[config.mk]
export PLATFORM = asap7
export DESIGN_NAME = eight_bit_sr
export DESIGN_NICKNAME = d
export VERILOG_FILES = /design/src/rtl/eight_bit_sr_pkg.sv /design/src/rtl/eight_bit_sr_usr_next_state.sv /design/src/rtl/eight_bit_sr.sv
export SDC_FILE = /design/constraint.sdc
export NUM_CORES = 1
export LEC_CHECK = 0
export ABC_AREA = 1
export CORE_ASPECT_RATIO = 0.5
export CORE_MARGIN = 1.2
export CORE_UTILIZATION = 30
export CORNER = TC
export DETAILED_ROUTE_END_ITERATION = 8
export DONT_BUFFER_PORTS = 1
export GPL_TIMING_DRIVEN = 0
export SETUP_SLACK_MARGIN = 50.0
export SLEW_MARGIN = 20
export SYNTH_ARGS = -nofsm -noshare
export SYNTH_HDL_FRONTEND = slang
export SYNTH_HIERARCHICAL = 1
export SYNTH_MINIMUM_KEEP_SIZE = 0
export SYNTH_SLANG_ARGS = --single-unit
[constraint.sdc]
# times in ps, capacitances in fF
create_clock -name clk -period 210 [get_ports clk]
set_input_delay 0 -clock clk [delete_from_list [all_inputs] [get_ports clk]]
set_output_delay 0 -clock clk [all_outputs]
set_load 5 [all_outputs]
[src/rtl/eight_bit_sr_pkg.sv]
// rtl/eight_bit_sr_pkg.sv - mode encoding and default width for the universal shift register
package eight_bit_sr_pkg;

  localparam int DEFAULT_WIDTH = 8;

  typedef enum logic [1:0] {
    MODE_HOLD = 2'b00,
    MODE_SHR  = 2'b01,
    MODE_SHL  = 2'b10,
    MODE_LOAD = 2'b11
  } mode_e;

  function automatic mode_e to_mode(input logic s1, input logic s0);
    return mode_e'({s1, s0});
  endfunction

endpackage

[src/rtl/eight_bit_sr_usr_next_state.sv]
// rtl/eight_bit_sr_usr_next_state.sv - combinational next-value mux for the universal shift register
module usr_next_state
  import eight_bit_sr_pkg::*;
#(
  parameter int WIDTH = DEFAULT_WIDTH
) (
  input  mode_e              mode_i,
  input  logic [WIDTH-1:0]   q_i,
  input  logic [WIDTH-1:0]   p_in_i,
  input  logic               sl_i,
  input  logic               sr_i,
  output logic [WIDTH-1:0]   d_o
);

  // Shifted-out bits are dropped; there is no wrap-around path.
  always_comb begin
    d_o = q_i;
    case (mode_i)
      MODE_HOLD: d_o = q_i;
      MODE_SHR:  d_o = {sr_i, q_i[WIDTH-1:1]};
      MODE_SHL:  d_o = {q_i[WIDTH-2:0], sl_i};
      MODE_LOAD: d_o = p_in_i;
      default:   d_o = q_i;
    endcase
  end

endmodule

[src/rtl/eight_bit_sr.sv]
// rtl/eight_bit_sr.sv - 74x194-style universal shift register, reset flop bank
module eight_bit_sr
  import eight_bit_sr_pkg::*;
#(
  parameter int WIDTH = DEFAULT_WIDTH
) (
  input  logic               clk,
  input  logic               rst_n,
  input  logic               s0,
  input  logic               s1,
  input  logic [WIDTH-1:0]   p_in,
  input  logic               shiftleft_input,
  input  logic               shiftright_input,
  output logic [WIDTH-1:0]   out
);

  logic [WIDTH-1:0] out_q;
  logic [WIDTH-1:0] out_d;
  mode_e            mode;

  assign mode = to_mode(s1, s0);

  usr_next_state #(
    .WIDTH (WIDTH)
  ) u_next (
    .mode_i (mode),
    .q_i    (out_q),
    .p_in_i (p_in),
    .sl_i   (shiftleft_input),
    .sr_i   (shiftright_input),
    .d_o    (out_d)
  );

  always_ff @(posedge clk or negedge rst_n) begin
    if (!rst_n) begin
      out_q <= '0;
    end else begin
      out_q <= out_d;
    end
  end

  assign out = out_q;

endmodule

==> results of run 1 <==
## metal layers
layer	part of all wire, %	vias to the layer above	track usage, %
M5	6.6	0	1.31
M6	0	0	0
M4	9.4	13	2.06
M1	-	332	-
M7	0	-	0
M3	44	32	7.40
M2	40	374	7.51
## final timing paths
kind,from,slack [ps],endpoint,cells past startpoint
setup / recovery,out[7],48,out[6],5
hold / removal,s1,4,out[7],5
setup reg to reg,out[7],48,out[6],5
hold reg to reg,out[2],99,out[1],5
max in group asynchronous,rst_n,190,out[5],4
min in group asynchronous,rst_n,5,out[1],4
## cells in the mapped netlist
cell type / count / area, um2
NAND2x1: 7 / 0.612
BUFx6f: 2 / 0.292
INVx3: 8 / 0.583
NOR2x1: 23 / 2.01
TIEHIx1: 1 / 0.0437
DFFASRHQNx1: 8 / 3.03
INVx11: 1 / 0.190
NOR3x1: 17 / 2.73
BUFx12f: 3 / 0.787
NAND2x2: 2 / 0.292
AND3x1: 8 / 0.700
INVx1: 11 / 0.481
## layout make-up
| class | count | share of cell area [%] |
|---|---|---|
| Multi-Input combinational cell | 57 | 42.1 |
| Sequential cell | 8 | 19.8 |
| Timing Repair Buffer | 24 | 11.4 |
| Inverter | 20 | 10.3 |
| Buffer | 5 | 7.03 |
| Tap cell | 30 | 5.70 |
| Tie cell | 8 | 2.28 |
| Clock buffer | 3 | 1.43 |
## through the flow
| stage | std cells | hold WS (ps) | power [W] |
|---|---|---|---|
| 2_1_floorplan | 98 | -21.2 | 0.000113 |
| 3_3_place_gp | 128 | -21.0 | 0.000117 |
| 3_5_place_dp | 128 | -21.0 | 0.000117 |
| 4_1_cts | 154 | 0.476 | 0.000158 |
| 5_1_grt | 155 | 3.94 | 0.000167 |
| 6_report | 155 | 3.85 | 0.000159 |
## critical path, stage by stage, from the launching register on
cell         delay [ps]
DFFASRHQNx1          64
INVx3                22
INVx3                12
NOR3x1               15
NOR2x1               18
NAND2x2              14
## timing repair
action	CTS	global route
setup endpoints to repair	7	8
gates resized for setup	8	9
hold endpoints to repair	16	1
hold buffers	23	1
pin swaps	3	16
## cells by family after synthesis
logic type / after synthesis / synth area share, %
buffers and inverters: 25 / 19.9
flip-flops: 8 / 25.8
other: 1 / 0.372
AND/OR/NAND/NOR: 57 / 54.0
## placed cells by master, fill, tap and decap left out
cell         synthesis  routed
INVx11               1       1
NOR3x1              17      17
AND3x1               8       8
BUFx12f              3       3
NOR2x2               0       2
BUFx2                0      27
INVx1               11       3
NAND2x2              2       2
INVx3                8      10
NOR2x1              23      21
BUFx6f               2       2
NAND2x1              7       7
INVx4                0       6
TIEHIx1              1       8
DFFASRHQNx1          8       8
## where the power goes
part           internal, W  switching (W)
registers        0.0000440     0.00000465
clock network    0.0000147      0.0000161
logic            0.0000264      0.0000535
==> flow_summary.toml, run 1 <==
[worst_setup_path]
start_kind = "flop"
cp_data_required_time_ps = 232
crit_arrival_ps = 184
cp-end-kind = "flop"
timing_worst_setup_path_type = "reg2reg"
crit_fanout = 2

[timing]
maxSlewViolCount = 0
fin_crit_sh_pct = 77.1
max_slew_margin_pct = 83.3
finalWorstSetupSlack_ps = 48.0
fin_tns_setup_ps = 0
worst_pin_slew_ps = 53.3
setup_viol = 0
min_period_ps = 162
rsz0062_at_grt = "yes"
fmax_ghz = 6.17
finalClockSkew_ps = 1.91
hold_viol = 0

[placement]
hpwl_um = 158
portBuffers = 0
placed_cell_area_um2 = 13.0
place_congestion = 0.508
place_ws_ps = 40.5

[detailed_routing]
routed_wl_um = 213
drc = 0
m2_length_um = 85
wl_m3_um = 94
viasPerCell = 4.85
first_pass_iters = 2
ant_nets = 0
num_vias = 751
drtIter0Drc = 13
wl_per_cell_um = 1.37
wl_m4_um = 20

[global_routing]
overflow = 0
grt_max_degree = 11
grt_pass1_vias = 845
track_usage_pct = 3.74
grt_pass1_wl_um = 349

[floorplan]
core_um2 = 35.6
std_cell_rows = 15
boundaryPins = 22
die_h_um = 6.83
die_w_um = 11.3
start_util_pct = 33.0
die-area_um2 = 76.8

[clock_network]
clock_tree.buffer_depth = 2
cts_root_buf = "BUFx2"
cts_sinks = 8
cts_tree = "built"
cts.htree.levels = 1
cts_inserted_buffers = 3
postCtsSetupRepairBufs = 0
clock_latency_ps = 38
path_clk_slew_ps = 17

[final_layout]
postLayoutCoreUtil_pct = 43.0
multi_input_area_um2 = 6.46
largest_register_ffs = 8
syn_to_final_growth_pct = 30.5
antenna_cells = 0
nFillCells = 195
ff_latch_area_um2 = 3.03
layout-drive-gt1-share_pct = 42.4
finalInstanceArea_um2 = 15.3
fin_nets = 141

[synthesis]
ys_seq_elements = 8
yosysUniqueCellTypes = 12
syn_area_um2 = 11.8
yosysWarnings = 33
syn-instance-count = 91
synth_area_per_cell_um2 = 0.129
seq_area_frac_synth_pct = 25.8

[power]
p_leak_nw = 10.9
peakVddDrop_mv = 2.01
p_per_area_nw_per_um2 = 10400

[min_path]
min-delay-path-class = "in2reg"

[job]
drv_cap = 0

[outcome]
status = "finished clean"
Power figures use the tool's default switching activity.
==> run 2: changes to the inputs <==
- clock period: 210 -> 149 ps (I/O delays scaled with it)
==> run 2 against run 1 <==
  * The flow now finishes with violations (negative setup slack)
  * Clock skew about the same
  * First-iteration DRC count down 77%
  * Hold slack worse by 1.1 ps
  * Die area unchanged
  * Critical path depth unchanged
  * Global-route usage about the same
  * Utilization up 0.12 points
  * Clock power up 40%
  * Sequential share of layout area down 0.056 points
  * Sequential power up 41%
  * Wire length down 2.8%
  * Largest cell class unchanged
==> flow_summary.toml, run 2 (same netlist as run 1, synthesis figures left out) <==
[outcome]
status = "complete, but fails checks"
violations = "negative setup slack"

[final_layout]
final_common_cell = "BUFx2"
fin_nets = 140
finalInstanceArea_um2 = 15.4
nFillCells = 196
largest_register_ffs = 8
layout-drive-gt1-share_pct = 43.5
antenna_cells = 0
syn_to_final_growth_pct = 30.9
final_cell_mix = "26 x BUFx2, 19 x NOR2x1, 17 x NOR3x1, 10 x INVx3"

[detailed_routing]
routed_wl_um = 207
wl_m4_um = 18
num_vias = 781
wl_m3_um = 92
drc = 0
topRoutingLayerUsed = "M5"
wl_per_cell_um = 1.34
first_pass_iters = 2
ant_nets = 0
viasPerCell = 5.07
drtIter0Drc = 3
m2_length_um = 84

[timing]
min_period_ps = 161
max_slew_margin_pct = 80.2
fin_crit_sh_pct = 108
finalClockSkew_ps = 1.94
setup_viol = 8
maxSlewViolCount = 0
worst_pin_slew_ps = 63.3
finalWorstSetupSlack_ps = -12.0
rsz0062_at_grt = "yes"
fin_tns_setup_ps = -65.9
hold_viol = 0
fmax_ghz = 6.21

[worst_setup_path]
cp_slowest_cell = "DFFASRHQNx1"
ff2ff_setup_slack_ps = -12
cp_top_family = "flip-flops"
cp-end-kind = "flop"
cp_data_required_time_ps = 171
crit_path_max_incr_delay_ps = 64
crit_chain = "INVx3 > INVx4 > NOR3x1 > NOR2x1 > NAND2x2"
crit_arrival_ps = 183
start_kind = "flop"
path_buf_inv = 2
crit_fanout = 3
timing_worst_setup_path_type = "reg2reg"

[job]
drv_cap = 0

[clock_network]
clock_latency_ps = 38
cts.htree.levels = 1
path_clk_slew_ps = 16
cts_sinks = 8
cts_tree = "built"
cts_inserted_buffers = 3
clock_tree.buffer_depth = 2
cts_root_buf = "BUFx2"

[placement]
hpwl_um = 156
portBuffers = 0
place_congestion = 0.507
placed_cell_area_um2 = 13.2

[floorplan]
die_w_um = 11.3
boundaryPins = 22
die-area_um2 = 76.8
die_h_um = 6.83
start_util_pct = 33.0
core_um2 = 35.6
std_cell_rows = 15

[global_routing]
grt_pass1_vias = 819
grt_max_degree = 11
grt_pass1_wl_um = 350
track_usage_pct = 3.75
overflow = 0

[power]
p_per_area_nw_per_um2 = 14600
peakVddDrop_mv = 2.37
switching_share_pct = 46.8
seqPwrFrac_pct = 30.5
pwr-share-comb_pct = 50.4
power_frac_clock_pct = 19.1
p_switching_w = 0.000105
internal_power_w = 0.000120
power_w = 0.000225
p_leak_nw = 11.0

[min_path]
min-delay-path-class = "in2reg"
run 2: changes by cell type in the layout (fill, tap and decap cells not counted):
cell	change
NOR2x1	-2
NOR2x2	+2
BUFx2	-1
run 2: metal layers:
layer  global-route usage [%]  up-vias
M7                          0        -
M6                          0        0
M5                       1.43        0
M4                       2.12       13
M3                       7.00       34
M2                       7.85      404
M1                          -      330
run 2: cell type report:
| class | count | area, um2 | share of cell area [%] |
|---|---|---|---|
| well taps | 30 | 0.875 | 5.69 |
| clock buffers | 3 | 0.219 | 1.42 |
| flip-flops and latches | 8 | 3.03 | 19.7 |
| plain buffers | 5 | 1.08 | 7.01 |
| inverters | 20 | 1.57 | 10.2 |
| repair buffers | 23 | 1.68 | 10.9 |
| tie cells | 8 | 0.350 | 2.27 |
| multi-input cells | 57 | 6.58 | 42.7 |
run 2: metrics by stage:
| step | utilization [%] | std cells | setup WS, ps | hold WS, ps |
|---|---|---|---|---|
| after floorplan | - | 98 | -7.11 | -21.2 |
| after CTS | 42.6 | 154 | -11.1 | 1.48 |
| after global routing | 43.1 | 154 | -16.8 | 2.77 |
| after global placement | 36.9 | 128 | -11.6 | -21.0 |
| final | 43.1 | 154 | -12.0 | 2.73 |
| after detailed placement | 36.9 | 128 | -12.6 | -21.0 |
run 2: tightest hold or removal path: cells and delay by family:
| family | cells | cell delay, ps |
|---|---|---|
| buffers and inverters | 2 | 23 |
| and+or+nand+nor | 3 | 32 |
run 2: repair_timing:
| action | in CTS | in global routing |
|---|---|---|
| hold buffers | 23 | 0 |
| endpoints found under the setup margin | 16 | 16 |
| pin swaps | 7 | 4 |
| hold endpoints to repair | 16 | 0 |
| resized for setup | 5 | 5 |
| setup buffers | 0 | 0 |
run 2: path summary, 6_finish.rpt:
path,startpoint,cells after the start,to
max in group asynchronous,rst_n,4,out[3]
worst min register to register,out[0],5,out[0]
min in group asynchronous,rst_n,4,out[1]
worst max register to register,out[6],5,out[6]
worst max-delay path,out[6],5,out[6]
worst min-delay path,shiftright_input,5,out[7]
run 2: power groups by stage:
stage                     Sequential, W  Combinational, W   Clock, W
after global routing          0.0000689          0.000119  0.0000477
after detailed placement      0.0000698         0.0000982          0
final                         0.0000686          0.000113  0.0000430
after floorplan               0.0000696         0.0000924          0
after CTS                     0.0000685          0.000111  0.0000454
after global placement        0.0000697         0.0000980          0
==> run 3: changes to the inputs <==
- REMOVE_ABC_BUFFERS: default -> 1
- SETUP_SLACK_MARGIN: 50.0 -> 20.0
==> run 3 against run 2 <==
  * Final area is 13% lower
  * Combinational power is 20% lower
  * Flip-flop and latch count stayed put
  * Clock skew hardly changed
  * The flow finishes with violations (negative hold slack, negative setup slack)
  * Clock power is 1% higher
  * Maximum frequency is 0.28% lower
==> flow_summary.toml, run 3 (same netlist as run 1, synthesis figures left out) <==
[outcome]
status = "complete, but fails checks"
violations = "negative hold slack, negative setup slack"

[final_layout]
layout-drive-gt1-share_pct = 33.3
final_cell_mix = "21 x NOR2x1, 17 x NOR3x1, 15 x BUFx2, 10 x INVx3"
nFillCells = 182
largest_register_ffs = 8
final_common_cell = "NOR2x1"
fin_nets = 124
postLayoutCoreUtil_pct = 37.5
syn_to_final_growth_pct = 13.9
antenna_cells = 0

[worst_setup_path]
cp-end-kind = "flop"
reg2reg_to = "out[6]"
r2r_cells = 5
timing_worst_setup_path_type = "reg2reg"
start_kind = "flop"
r2r_start = "out[7]"
cp_data_required_time_ps = 171
crit_arrival_ps = 183
crit_fanout = 2
ff2ff_setup_slack_ps = -12

[timing]
worst_pin_slew_ps = 54.7
fin_tns_setup_ps = -65.9
holdWs_ps = -21.2
finalWorstSetupSlack_ps = -12.5
fmax_ghz = 6.19
rsz0062_at_grt = "yes"
min_period_ps = 161
max_slew_margin_pct = 82.9
finalClockSkew_ps = 1.91
fin_crit_sh_pct = 108
hold_viol = 8
setup_viol = 8
maxSlewViolCount = 0

[clock_network]
path_clk_slew_ps = 17
clock_latency_ps = 38
postCtsSetupRepairBufs = 0
cts_root_buf = "BUFx2"
cts_sinks = 8
clock_tree.buffer_depth = 2
cts_tree = "built"
cts_inserted_buffers = 3
cts.htree.levels = 1

[min_path]
min-delay-path-class = "in2reg"
min_path_cells = 3
hp-start = "s0"
holdPathEnd = "out[1]"

[placement]
hpwl_um = 136
place_congestion = 0.527
portBuffers = 0
place_ws_ps = -26.3

[global_routing]
track_usage_pct = 3.30
grt_pass1_vias = 738
grt_pass1_wl_um = 320
overflow = 0
grt_max_degree = 27

[detailed_routing]
wl_per_cell_um = 1.42
viasPerCell = 5.20
drtIter0Drc = 16
num_vias = 717
routed_wl_um = 196
ant_nets = 0
first_pass_iters = 2
drc = 0

[floorplan]
die-area_um2 = 76.8
die_h_um = 6.83
die_w_um = 11.3
std_cell_rows = 15
core_um2 = 35.6
boundaryPins = 22
start_util_pct = 33.0

[job]
drv_cap = 0

[power]
peakVddDrop_mv = 2.66
p_leak_nw = 8.36
power_w = 0.000202
p_per_area_nw_per_um2 = 15100
[run 3: changes by cell type in the layout (fill, tap and decap cells not counted)]
cell,before,now
BUFx12f,3,0
BUFx2,26,15
NOR2x1,19,21
BUFx6f,2,0
NOR2x2,4,2
[run 3: where the power goes]
part	switching [W]	internal (W)	leakage (nW)	total, W
logic	0.0000640	0.0000260	6.80	0.0000900
clock network	0.0000229	0.0000207	0.205	0.0000436
registers	0.00000663	0.0000619	1.36	0.0000686
total	0.0000935	0.000109	8.36	0.000202
[run 3: final cells by class]
type / count / area [um2] / share of cell area [%]
Clock buffer: 3 / 0.219 / 1.63
Timing Repair Buffer: 12 / 0.875 / 6.54
Tie cell: 8 / 0.350 / 2.61
Tap cell: 30 / 0.875 / 6.54
Sequential cell: 8 / 3.03 / 22.7
Multi-Input combinational cell: 57 / 6.46 / 48.3
Inverter: 20 / 1.57 / 11.8
[run 3: how the worst max path moves through the flow]
stage,start,endpoint
after floorplan,out[6],out[6]
after global placement,out[6],out[6]
after detailed placement,out[6],out[6]
after CTS,out[5],out[6]
after global routing,out[5],out[6]
final,out[7],out[6]
[run 3: repair_timing]
item / 4_1_cts / 5_1_grt
cloned: 0 / 0
endpoints found under the hold margin: 16 / 8
resized for setup: 21 / 3
pin swaps: 13 / 5
setup endpoints to repair: 8 / 14
hold buffers: 10 / 2
[run 3: per-layer routing]
metal / GRT usage, % / wire length [um] / part of all wire, %
M7: 0 / 0 / 0
M6: 0 / 0 / 0
M5: 2.44 / 23 / 12
M4: 1.01 / 13 / 6.6
M3: 6.12 / 86 / 44
M2: 6.76 / 72 / 37
[run 3: critical path, cell delays in order (launching register included)]
cell,delay [ps]
DFFASRHQNx1,64
INVx3,22
INVx3,12
NOR3x1,15
NOR2x1,17
NAND2x2,14
[run 3: per-stage QoR]
step                      instance area, um2  std cells  hold WS, ps
after floorplan                         11.0         93        -21.2
after global placement                  11.9        123        -21.0
after detailed placement                11.9        123        -21.0
after CTS                               13.1        136        -23.9
after global routing                    13.4        138        -24.0
final                                   13.4        138        -21.2
